## src/rtl/cam_rgb565_capture.sv

```systemverilog
// Frames the 8-bit camera byte stream into RGB565 pixels, cropped to H_ACT x V_ACT per frame.
// state   | meaning
// IDLE    | stopped; waits for wStCnn
// WAIT_VS | armed; waits for the VSYNC falling edge
// CAPTURE | assembling pixels until the VSYNC rising edge
module cam_rgb565_capture #(
  parameter int H_ACT = 480,
  parameter int V_ACT = 272
) (
  input  logic        iClk,
  input  logic        wRsn,
  input  logic        wEnClk,
  input  logic        wStCnn,
  input  logic        iCamVsync,
  input  logic        iCamHref,
  input  logic [7:0]  iCamData,
  output logic        wFgRgb565Valid,
  output logic [15:0] wRgb565,
  output logic        wFrameDone,
  output logic        wCapBusy
);

  localparam int COL_W  = $clog2(H_ACT + 1);
  localparam int LINE_W = $clog2(V_ACT + 1);
  localparam logic [COL_W-1:0]  COL_MAX  = COL_W'(H_ACT);
  localparam logic [LINE_W-1:0] LINE_MAX = LINE_W'(V_ACT);
  localparam logic [COL_W-1:0]  COL_ONE  = COL_W'(1);
  localparam logic [LINE_W-1:0] LINE_ONE = LINE_W'(1);

  typedef enum logic [1:0] {IDLE, WAIT_VS, CAPTURE} tState;

  tState             state, stateNxt;
  logic              vsPrev, hrefPrev;
  logic              phase, phaseNxt;
  logic [7:0]        hiByte, hiNxt;
  logic [COL_W-1:0]  col, colNxt;
  logic [LINE_W-1:0] line, lineNxt;
  logic              validNxt, doneNxt;
  logic [15:0]       rgbNxt;

  logic vsRise, vsFall, hrefFall;
  assign vsRise   = iCamVsync & ~vsPrev;
  assign vsFall   = ~iCamVsync & vsPrev;
  assign hrefFall = ~iCamHref & hrefPrev;
  assign wCapBusy = (state != IDLE);

  always_comb begin
    stateNxt = state;
    phaseNxt = phase;
    hiNxt    = hiByte;
    colNxt   = col;
    lineNxt  = line;
    validNxt = 1'b0;
    rgbNxt   = wRgb565;
    doneNxt  = 1'b0;
    if (wStCnn) begin
      stateNxt = WAIT_VS;
      phaseNxt = 1'b0;
      colNxt   = '0;
      lineNxt  = '0;
    end else begin
      case (state)
        IDLE: begin
        end
        WAIT_VS: begin
          if (vsFall) begin
            stateNxt = CAPTURE;
            phaseNxt = 1'b0;
            colNxt   = '0;
            lineNxt  = '0;
          end
        end
        CAPTURE: begin
          if (vsRise) begin
            // frame end; a half-assembled pixel is simply abandoned
            stateNxt = WAIT_VS;
            doneNxt  = 1'b1;
            phaseNxt = 1'b0;
          end else if (iCamHref) begin
            phaseNxt = ~phase;
            if (!phase) begin
              hiNxt = iCamData;
            end else begin
              if ((col < COL_MAX) && (line < LINE_MAX)) begin
                validNxt = 1'b1;
                rgbNxt   = {hiByte, iCamData};
              end
              if (col < COL_MAX) colNxt = col + COL_ONE;
            end
          end else begin
            phaseNxt = 1'b0;
            if (hrefFall) begin
              colNxt = '0;
              if (line < LINE_MAX) lineNxt = line + LINE_ONE;
            end
          end
        end
        default: stateNxt = IDLE;
      endcase
    end
  end

  always_ff @(posedge iClk or negedge wRsn) begin
    if (!wRsn) begin
      state          <= IDLE;
      vsPrev         <= 1'b0;
      hrefPrev       <= 1'b0;
      phase          <= 1'b0;
      hiByte         <= '0;
      col            <= '0;
      line           <= '0;
      wFgRgb565Valid <= 1'b0;
      wRgb565        <= '0;
      wFrameDone     <= 1'b0;
    end else if (wEnClk) begin
      state          <= stateNxt;
      vsPrev         <= iCamVsync;
      hrefPrev       <= iCamHref;
      phase          <= phaseNxt;
      hiByte         <= hiNxt;
      col            <= colNxt;
      line           <= lineNxt;
      wFgRgb565Valid <= validNxt;
      wRgb565        <= rgbNxt;
      wFrameDone     <= doneNxt;
    end
  end

endmodule

```

## config.mk

```make
export PLATFORM = asap7
export DESIGN_NAME = cam_rgb565_capture
export DESIGN_NICKNAME = d
export VERILOG_FILES = /design/src/rtl/cam_rgb565_capture.sv
export SDC_FILE = /design/constraint.sdc
export NUM_CORES = 1
export LEC_CHECK = 0
export BUFFER_PORTS_ARGS = -buffer_cell BUFx2_ASAP7_75t_R
export CORE_MARGIN = 1
export CORE_UTILIZATION = 50
export CORNER = BC
export CTS_CLUSTER_DIAMETER = 20
export DETAILED_ROUTE_END_ITERATION = 16
export GPL_TIMING_DRIVEN = 0
export PLACE_DENSITY = 0.67
export SLEW_MARGIN = 0
export SYNTH_ARGS = -nofsm -noshare
export SYNTH_HDL_FRONTEND = slang
export SYNTH_SLANG_ARGS = --single-unit
```

## constraint.sdc

```tcl
# times in ps, capacitances in fF
create_clock -name iClk -period 220 [get_ports iClk]
set_input_delay 22 -clock iClk [delete_from_list [all_inputs] [get_ports iClk]]
set_output_delay 22 -clock iClk [all_outputs]
set_load 0.5 [all_outputs]
```

Word-level counts from Yosys, hierarchy flattened
Cells that the tools add are included.
- bits in registers: 49
- latch bits: 0
- bits in writable memories: 0
- bits in read-only memories: 0
- input bits: 14
- output and inout port bits: 19
- word-level logic and storage cells: 77
- memories: 0
- add/subtract/negate cells: 2
- multipliers: 0
- divide/modulo/power cells: 0
- order comparisons: 2
- equality and inequality tests: 12
- shift operators: 0
- multiplexer cells: 32
- bitwise gates (word level): 9
- reductions and logical operators: 10
- operator list (cell ; number):
    two-way mux 9 bit ; 12
    case mux 9 bit (2 select lines) ; 2
    AND reduction 7 bit ; 3
    adder 9 x 1 -> 9 bit (second input constant) ; 2
    less-than comparator 9 bit (second input constant) ; 2
    inequality test 3 bit (second input constant) ; 6
    two-way mux 1 bit ; 13
    inequality test 4 bit (second input constant) ; 3
    two-way mux 2 bit ; 3
    NOT 1 bit ; 6
    case mux 2 bit (3 select lines) ; 1
    AND reduction 6 bit ; 1
    AND reduction 4 bit ; 1
    AND 1 bit ; 3
    AND reduction 3 bit ; 1
    nonzero test 3 bit ; 1
    equality test 2 x 1 -> 1 bit (second input constant) ; 1
    equality test 2 bit (second input constant) ; 1
    logical NOT 2 bit ; 1
    inequality test 2 bit (second input constant) ; 1
    case mux 1 bit (2 select lines) ; 1
    nonzero test 2 bit ; 1
    logical AND 1 bit ; 1

Logic depth before layout (Yosys ltp)
Gate-level depths: netlist (run 1).
- depth after elaboration: 8
- depth in mapped cells: 8
- mapped depth without buffers: 5

Worst setup path after synthesis (run 1)
OpenSTA, ideal clock, no wires.
- path kind: reg2reg
- from: register state[1]
- to: register wRgb565[10]
- setup time: 14.6 ps
- arrival: 176.0 ps
- data required time: 205.4 ps
- path slack: 29.4 ps
- cell stages (with the launch flop): 7
- buffers on the path: 2
- period minus slack after synthesis: 190.6 ps
- cell sequence: DFFASRHQNx1 BUFx6f INVx8 AND4x2 AND5x2 BUFx3 OA21x2
- word-level cells in the longest chain between the ends: 2
- RTL lines (element ; line ; RTL):
    start, declared ; 32 ; tState state, stateNxt;
    start signal, assigned ; 116 ; state <= stateNxt;
    equality test 2 bit ; 62 ; case (state)
    AND reduction 7 bit (no source line) ; -- ;
    end signal, assigned ; 124 ; wRgb565 <= rgbNxt;
    end, declared ; 18 ; output logic [15:0] wRgb565,
Every way passes these cells.
A chain may end at the register's enable or synchronous reset.

Worst setup path in the final report (run 1)
- from: register state[1]
- to: register col[2]
- word-level cells in the longest chain between the ends: 3
- elaborated cells between the ends (all ways): 11
- classes of those cells: eq/ne (7); mux (2); reduce/logical (2)
- RTL lines (element ; line ; RTL):
    equality test 2 bit / equality test 2 x 1 -> 1 bit (equally long branches) ; 62 ;
    inequality test 4 bit (no source line), or another cell as far along ; -- ;
    AND reduction 7 bit (no source line) / two-way mux 9 bit (equally long branches) ; -- ;
    end signal, assigned ; 121 ; col <= colNxt;
    end, declared ; 36 ; logic [COL_W-1:0] col, colNxt;
Parallel ways exist; a longest one is shown, timed or not.

==> results.yml, run 1 <==
status:
  status: "completed"
critical_path:
  path_delay_family: "buffers and inverters"
  crit_type: "register to register"
  worstPathArrival_ps: 238
  cpMaxStageDelayCell: "DFFASRHQNx1"
  crit_required_ps: 247
  crit_path_frequent_cell: "BUFx3"
  slowest_delay_ps: 47
  start_kind: "register"
  critical_path.cell_chain: "BUFx6f -> INVx8 -> AND3x1 -> BUFx3 -> NAND2x1 -> OR3x1 -> BUFx3 -> OAI22x1"
  crit_fanout: 10
  critPathCaptureType: "register"
  path_buf_inv: 4
synth:
  netlist.top_cell.by_area: "DFFASRHQNx1"
  synth_top_flop_cell: "DFFASRHQNx1"
  yosys-top-cells-area: "DFFASRHQNx1 (48%), NOR2x1 (5.4%), AO21x1 (4.5%)"
  seq_area_frac_synth_pct: 47.7
  synth.top_cell.area_share_pct: 47.7
  yosysWarnings: 1
  avgSynthCellArea_um2: 0.148
  netlist_area_um2: 38.9
  synth_seq_cells: 49
  async_flop_share_pct: 100
  synthCells: 263
  synth.most_common_cell: "DFFASRHQNx1"
  ys_types: 36
  ys_top_cells_by_count: "DFFASRHQNx1 (49), INVx1 (38), NOR2x1 (24), AO21x1 (20), NAND2x1 (20)"
drt:
  first_pass_iters: 4
  drtIter0Drc: 63
  viasPerCell: 6.31
  routedWlPerCell_um: 1.56
  route.detailed.drc: 0
  ant_nets: 0
  drt-total-wl_um: 673
  vias: 2724
global_routing:
  m3_usage_pct: 14.1
  grt_use_total_pct: 7.30
  gr-max-usage-layer: "M2"
  grtUsagem4_pct: 2.39
  grt_pass1_vias: 2462
  grt_use_m2_pct: 17.0
  grt_pass1_wl_um: 1090
  grt_max_degree: 50
  grt-ovfl-total: 0
clock_tree:
  cts-htree-levels: 2
  hold_buffers: 12
  cts-resized-gates: 0
  cts_tree: "done"
  clk_path_buf_depth: 2
  postCtsSetupBuffers: 0
  root_buffer: "BUFx2"
  clkTransAtPathRegs_ps: 34
  cts.sinks: 49
  cts_buffers: 5
  worstSkewPairLatency_ps: 42
pwr:
  p_leak_nw: 24.2
  netSwitchingFraction_pct: 33.4
  p_comb_share_pct: 18.4
  irDropWorstVdd_mv: 3.73
  p_seq_share_pct: 49.4
  clkPwrFrac_pct: 32.1
  power.switching_w: 0.000189
  power_density_mw_per_mm2: 12000
  internal-power_w: 0.000377
floorplanning:
  start_util_pct: 51.5
  ios: 33
  rows: 32
  fp.dieW_um: 10.8
  dieHeight_um: 10.8
  die-area_um2: 117
  core_area_um2: 75.6
flow_run:
  maxCapViolations: 0
placement:
  hpwl_um: 471
  gp_congestion: 0.520
  port_buffers: 30
  place_area_um2: 45.1
sta:
  hold_violations: 0
  maxSlewViolCount: 0
  fin_setup_tns_ps: 0
  setup_viol: 0
  slew_headroom_pct: 50.0
  min_period_ps: 211
  finClkSkew_ps: 5.41
  worst_slew_pin_slew_ps: 160
  finalCritPeriodShare_pct: 95.9
  grt_setup_unrepaired: "no"
  fmax_mhz: 4740
final_layout:
  antenna-diode-count: 0
  postLayoutCellArea_um2: 47.2
  fill_cells: 411
  drive_gt1_share_pct: 29.9
  area_growth_pct: 21.4
  nNetsFinal: 381
worst_hold_path:
  hold_class: "primary input to register"
power groups by stage:
stage / clock [W] / combinational [W] / sequential (W)
floorplan: 0 / 0.0000767 / 0.000285
CTS: 0.000185 / 0.000101 / 0.000280
global route: 0.000194 / 0.000110 / 0.000281
detailed placement: 0 / 0.0000963 / 0.000288
finish: 0.000182 / 0.000104 / 0.000280
global placement: 0 / 0.0000955 / 0.000287
cells by family after synthesis:
logic type / synth area share, %
other: 0.112
flip-flops: 47.7
AND/OR/NAND/NOR: 22.9
AO/OA/AOI/OAI: 20.5
buffers and inverters: 8.80
path summary, 6_finish.rpt:
kind	start	slack [ps]	to	cells after the start
min in group asynchronous	wRsn	8	col[2]	1
max	state[1]	9	col[2]	8
min	iCamData[0]	3	hiByte[0]	3
max reg2reg	state[1]	9	col[2]	8
max in group asynchronous	wRsn	181	line[3]	1
min reg2reg	col[4]	43	col[4]	1
per-stage QoR:
step	cells	hold WS (ps)	total power, W	util, %	setup WS (ps)
global placement	405	38.1	0.000383	59.6	16.4
floorplan	311	5.10	0.000362	-	29.4
detailed placement	405	38.3	0.000384	59.6	16.4
global route	432	0.254	0.000585	62.5	0.492
CTS	425	0.884	0.000567	61.8	10.2
finish	432	3.19	0.000566	62.5	8.96
per-layer routing:
metal	part of all wire (%)	wire [um]
M2	40	267
M3	49	331
M4	6.5	44
M5	4.5	30
M6	0	0
M7	0	0
cells in the final DEF, fill, tap and decap left out, types with 2 or more instances in the layout:
cell type and count:
BUFx12f 2, BUFx2 57, NAND2x1 20, OA21x2 8, AO21x2 6, OA31x2 2
NOR2x1 24, AO31x2 2, INVx1 38, OR3x1 5, BUFx6f 2, AO21x1 20
AND3x1 14, TIEHIx1 49, BUFx4f 2, BUFx3 4, AO221x1 8, NOR3x1 2
AOI21x1 4, OR4x1 6, AND4x1 8, OAI21x1 2, OA211x2 7, DFFASRHQNx1 49
OR3x2 2, OR5x1 2, AND2x2 6, OR2x2 3, OAI22x1 5
flip-flops by register name, indices dropped and copies added, names as in the netlist:
signal and cells:
col 9, hiByte 8, hrefPrev 1, line 9, phase 1, state 2
vsPrev 1, wFgRgb565Valid 1, wFrameDone 1, wRgb565 16
area by class of cell:
type	instances	area (um2)	share of cell area, %
well taps	64	1.87	3.95
multi-input cells	161	16.9	35.7
flip-flops and latches	49	18.6	39.3
tie cells	49	2.14	4.54
inverters	40	1.88	3.98
clock buffers	7	0.671	1.42
plain buffers	12	1.55	3.27
clock inverters	1	0.102	0.216
repair buffers	49	3.57	7.56
worst min-delay path, delay by kind of cell:
family / cells / cell delay (ps)
buffers and inverters: 2 / 24
AO/OA/AOI/OAI: 1 / 15
Power figures use the tool's default switching activity.
==> run 2, diff against run 1 <==
--- a/config.mk
+++ b/config.mk
@@ -6,6 +6,7 @@
 export NUM_CORES = 1
 export LEC_CHECK = 0
 export BUFFER_PORTS_ARGS = -buffer_cell BUFx2_ASAP7_75t_R
+export CORE_ASPECT_RATIO = 0.7
 export CORE_MARGIN = 1
 export CORE_UTILIZATION = 50
 export CORNER = BC
==> run 2 against run 1 <==
Compared with the run above: routed wire length is 3.1% higher; cell area is 1.6% lower; first-iteration DRC count down 40%; clock power grew 13%; sequential share of layout area increased by 0.63 points; fmax decreased by 1.0%; die area grew 0.48%; largest cell class unchanged; sequential power hardly changed; utilization decreased by 1.6 points; largest power group unchanged; clock-buffer cell count increased by 1.
==> results.yml, run 2 (synthesis results as in run 1) <==
clock_tree:
  clkTransAtPathRegs_ps: 31
  cts_tree: "done"
  cts_buffers: 5
  worstSkewPairLatency_ps: 41
  root_buffer: "BUFx2"
  cts.sinks: 49
  postCtsSetupBuffers: 0
  cts-htree-levels: 2
  clk_path_buf_depth: 2
critical_path:
  path_buf_inv: 3
  r2r_slack_ps: 7
  critPathCaptureType: "register"
  slowest_delay_ps: 47
  r2r-start: "state[1]"
  worstPathArrival_ps: 242
  path_delay_family: "simple AND/OR/NAND/NOR gates"
  crit_type: "register to register"
  r2r_end: "wRgb565[10]"
  crit_fanout: 10
  critical_path.cell_chain: "BUFx6f -> INVx8 -> AND4x2 -> AND5x2 -> BUFx3 -> OA21x2"
  start_kind: "register"
  cpMaxStageDelayCell: "DFFASRHQNx1"
  rr_worst_depth: 6
  crit_required_ps: 249
pwr:
  internal-power_w: 0.000401
  p_comb_share_pct: 17.3
  netSwitchingFraction_pct: 31.6
  irDropWorstVdd_mv: 4.42
  power_density_mw_per_mm2: 12600
  power.switching_w: 0.000186
  p_seq_share_pct: 47.8
  p_leak_nw: 24.0
  clkPwrFrac_pct: 34.9
  totalPowerFinal_w: 0.000587
sta:
  min_period_ps: 213
  finalCritPeriodShare_pct: 96.9
  slew_headroom_pct: 45.8
  hold_slack_ps: 1.83
  worst_slew_pin_slew_ps: 174
  setup_ws_ps: 6.78
  maxSlewViolCount: 0
  fin_setup_tns_ps: 0
  grt_setup_unrepaired: "no"
  finClkSkew_ps: 3.94
  hold_violations: 0
  setup_viol: 0
  fmax_mhz: 4690
final_layout:
  regMostFlops: "wRgb565"
  final_cell_mix: "BUFx2 (49), DFFASRHQNx1 (49), TIEHIx1 (49)"
  largest_register_ffs: 16
  antenna-diode-count: 0
  reg.largest.list: "wRgb565: 16 flops, col: 9 flops, line: 9 flops"
  fill_cells: 419
  area_growth_pct: 19.4
  postLayoutCellArea_um2: 46.5
  drive_gt1_share_pct: 28.3
  nNetsFinal: 373
placement:
  dp_slack_ps: 15.2
  hpwl_um: 483
  place_area_um2: 44.8
  gp_congestion: 0.548
  port_buffers: 30
global_routing:
  grt_max_degree: 50
  grt-ovfl-total: 0
  grt_pass1_vias: 2551
  grt_pass1_wl_um: 1140
  grt_use_total_pct: 7.31
floorplanning:
  fp.dieW_um: 12.5
  ios: 33
  die-area_um2: 118
  dieHeight_um: 9.38
  core_area_um2: 76.4
  rows: 27
  start_util_pct: 51.0
drt:
  ant_nets: 0
  drtIter0Drc: 38
  first_pass_iters: 4
  m4_length_um: 51
  vias: 2731
  top_layer: "M5"
  drt-total-wl_um: 694
  routedWlPerCell_um: 1.68
  wl_m3_um: 336
  route.detailed.drc: 0
  viasPerCell: 6.60
  drt-m2-wl_um: 287
flow_run:
  maxCapViolations: 0
status:
  status: "completed"
worst_hold_path:
  hold_end: "state[1]"
  hp-start: "iCamVsync"
  hold-path-cell-count: 3
  hold_class: "primary input to register"
## run 2: changes by cell type in the layout (fill, tap and decap cells not counted), sizes merged
cell / before / now
INV: 41 / 40
BUF: 68 / 61
## run 2: worst max-delay path by stage
stage | from | slack, ps | cells after the start | endpoint
final | state[1] | 7 | 6 | wRgb565[10]
after global routing | state[1] | 4 | 6 | wRgb565[9]
after CTS | state[1] | 10 | 6 | wRgb565[10]
after detailed placement | state[1] | 15 | 6 | wRgb565[10]
after global placement | state[1] | 16 | 6 | wRgb565[10]
after floorplan | state[1] | 29 | 6 | wRgb565[10]
## run 2: repair_timing
| action | CTS | global route |
|---|---|---|
| hold buffers | 11 | 0 |
| hold endpoints to repair | 18 | 0 |
| gates resized for setup | 0 | 0 |
## run 2: routing by layer
metal | track usage [%] | vias to the layer above
M7 | 0 | -
M6 | 0 | 0
M5 | 1.79 | 0
M4 | 1.67 | 21
M3 | 14.8 | 147
M2 | 17.3 | 1519
M1 | - | 1044
## run 2: layout make-up
| type | instances | area (um2) | area share [%] |
|---|---|---|---|
| plain buffers | 12 | 1.55 | 3.32 |
| clock buffers | 8 | 0.904 | 1.94 |
| inverters | 40 | 1.88 | 4.05 |
| multi-input cells | 161 | 16.9 | 36.3 |
| flip-flops and latches | 49 | 18.6 | 40.0 |
| well taps | 54 | 1.57 | 3.39 |
| tie cells | 49 | 2.14 | 4.61 |
| repair buffers | 41 | 2.99 | 6.43 |
## run 2: metrics by stage
step | util, % | cells
floorplan | - | 311
global placement | 58.6 | 395
detailed placement | 58.6 | 395
CTS | 60.9 | 414
global route | 60.9 | 414
finish | 60.9 | 414
## run 2: tightest hold or removal path: stages
cell     delay (ps)
BUFx3            15
OAI21x1           7
AO22x1           14
## run 2: power groups by stage
| stage | sequential [W] | combinational (W) | clock (W) |
|---|---|---|---|
| finish | 0.000280 | 0.000101 | 0.000205 |
| global route | 0.000282 | 0.000107 | 0.000214 |
| CTS | 0.000280 | 0.000101 | 0.000208 |
| detailed placement | 0.000288 | 0.0000961 | 0 |
| global placement | 0.000287 | 0.0000953 | 0 |
| floorplan | 0.000285 | 0.0000767 | 0 |
==> run 3, diff against run 2 <==
--- a/config.mk
+++ b/config.mk
@@ -13,7 +13,9 @@
 export CTS_CLUSTER_DIAMETER = 20
 export DETAILED_ROUTE_END_ITERATION = 16
 export GPL_TIMING_DRIVEN = 0
+export MAX_ROUTING_LAYER = M5
 export PLACE_DENSITY = 0.67
+export SKIP_CTS_REPAIR_TIMING = 1
 export SLEW_MARGIN = 0
 export SYNTH_ARGS = -nofsm -noshare
 export SYNTH_HDL_FRONTEND = slang
==> run 3 against run 2 <==
Compared with the run above: cell area increased by 0.16%; worst hold slack barely moved; non-clock buffer count rose by 1; critical endpoint unchanged; clock skew fell by 0.34 ps; setup slack worse by 0.83 ps; routed wire length rose by 0.58%; sequential power about the same; die area is the same.
==> results.yml, run 3 (synthesis results as in run 1) <==
drt:
  drtIter0Drc: 36
  routedWlPerCell_um: 1.68
  first_pass_iters: 5
  route.detailed.drc: 0
  viasPerCell: 6.69
  drt-total-wl_um: 698
  vias: 2778
  ant_nets: 0
critical_path:
  cp.depth: 6
  worstPathArrival_ps: 243
  slowest_delay_ps: 47
  cpMaxStageDelayCell: "DFFASRHQNx1"
  rr_worst_depth: 6
  crit_required_ps: 249
  path_buf_inv: 3
  crit_fanout: 10
  start_kind: "register"
  r2r-start: "state[1]"
  crit_type: "register to register"
  path_delay_family: "simple AND/OR/NAND/NOR gates"
  critical_path.cell_chain: "BUFx6f -> INVx8 -> AND4x2 -> AND5x2 -> BUFx3 -> OA21x2"
  critPathCapture: "wRgb565[10]"
  r2r_slack_ps: 6
  crit_path_start: "state[1]"
  r2r_end: "wRgb565[10]"
  critPathCaptureType: "register"
sta:
  setup_viol: 0
  maxSlewViolCount: 0
  worst_slew_pin_slew_ps: 176
  slew_headroom_pct: 45.1
  fin_setup_tns_ps: 0
  hold_violations: 0
  setup_ws_ps: 5.95
  min_period_ps: 214
  finalCritPeriodShare_pct: 97.3
  grt_setup_unrepaired: "no"
  fmax_mhz: 4670
  finClkSkew_ps: 3.60
final_layout:
  nNetsFinal: 374
  antenna-diode-count: 0
  final_common_cell: "BUFx2"
  layout.cells.non_filler: 415
  largest_register_ffs: 16
  final_cell_mix: "BUFx2 (50), DFFASRHQNx1 (49), TIEHIx1 (49)"
  fill_cells: 421
  area_growth_pct: 19.6
  drive_gt1_share_pct: 28.5
  reg.largest.list: "wRgb565: 16 flops, col: 9 flops, line: 9 flops"
  regMostFlops: "wRgb565"
global_routing:
  grt_max_degree: 50
  grt-ovfl-total: 0
  grt_use_total_pct: 9.47
  grt_pass1_wl_um: 1130
  grt_pass1_vias: 2496
placement:
  gp_congestion: 0.563
  placed_cells: 395
  hpwl_um: 483
  port_buffers: 30
  dp_slack_ps: 15.2
pwr:
  clkPwrFrac_pct: 35.0
  p_comb_share_pct: 17.3
  power_density_mw_per_mm2: 12600
  netSwitchingFraction_pct: 31.7
  irDropWorstVdd_mv: 4.45
  p_seq_share_pct: 47.7
  p_leak_nw: 24.1
  internal-power_w: 0.000401
  power.switching_w: 0.000186
floorplanning:
  fp.dieW_um: 12.5
  die-area_um2: 118
  start_util_pct: 51.0
  core_area_um2: 76.4
  rows: 27
  dieHeight_um: 9.38
  ios: 33
clock_tree:
  root_buffer: "BUFx2"
  worstSkewPairLatency_ps: 41
  cts_buffers: 5
  clkTransAtPathRegs_ps: 31
  cts-htree-levels: 2
  cts.sinks: 49
  cts_tree: "done"
  clk_path_buf_depth: 2
flow_run:
  maxCapViolations: 0
worst_hold_path:
  hold_class: "primary input to register"
status:
  status: "completed"
[run 3: through the flow]
stage	power [W]	area, um2	utilization (%)	hold slack (ps)
detailed placement	0.000384	44.8	58.6	38.4
floorplan	0.000362	41.0	-	5.10
finish	0.000588	46.6	61.0	1.80
CTS	0.000584	45.7	59.8	-10.0
global route	0.000603	46.6	61.0	0.679
global placement	0.000383	44.8	58.6	38.1
[run 3: area by class of cell]
class                   instances  area [um2]  share of cell area, %
inverters                      40        1.88                   4.04
tie cells                      49        2.14                   4.60
flip-flops and latches         49        18.6                   39.9
multi-input cells             161        16.9                   36.2
plain buffers                  12        1.55                   3.32
repair buffers                 42        3.06                   6.58
clock buffers                   8       0.904                   1.94
well taps                      54        1.57                   3.38
[run 3: power by group through the flow]
stage | Sequential [W] | Combinational, W | Clock, W
6_report | 0.000280 | 0.000102 | 0.000206
5_1_grt | 0.000282 | 0.000107 | 0.000215
4_1_cts | 0.000280 | 0.0000965 | 0.000208
3_5_place_dp | 0.000288 | 0.0000961 | 0
3_3_place_gp | 0.000287 | 0.0000953 | 0
2_1_floorplan | 0.000285 | 0.0000767 | 0
[run 3: worst reg2reg max path: stages (launching register included)]
cell	delay (ps)
DFFASRHQNx1	47
BUFx6f	19
INVx8	11
AND4x2	36
AND5x2	42
BUFx3	28
OA21x2	20
[run 3: how the worst min path moves through the flow]
| stage | endpoint | start | cells after the start |
|---|---|---|---|
| 6_report | state[1] | iCamVsync | 3 |
| 5_1_grt | state[1] | iCamVsync | 3 |
| 4_1_cts | hiByte[1] | iCamData[1] | 2 |
| 3_5_place_dp | hiByte[7] | iCamData[7] | 2 |
| 3_3_place_gp | hiByte[1] | iCamData[1] | 2 |
| 2_1_floorplan | col[0] | wRsn | 0 |
[run 3: layer usage]
layer	GRT usage, %	vias up	routed length [um]
M7	-	-	0
M1	-	1046	-
M5	1.65	0	19
M3	14.7	144	332
M4	1.57	21	46
M6	-	0	0
M2	17.4	1567	300
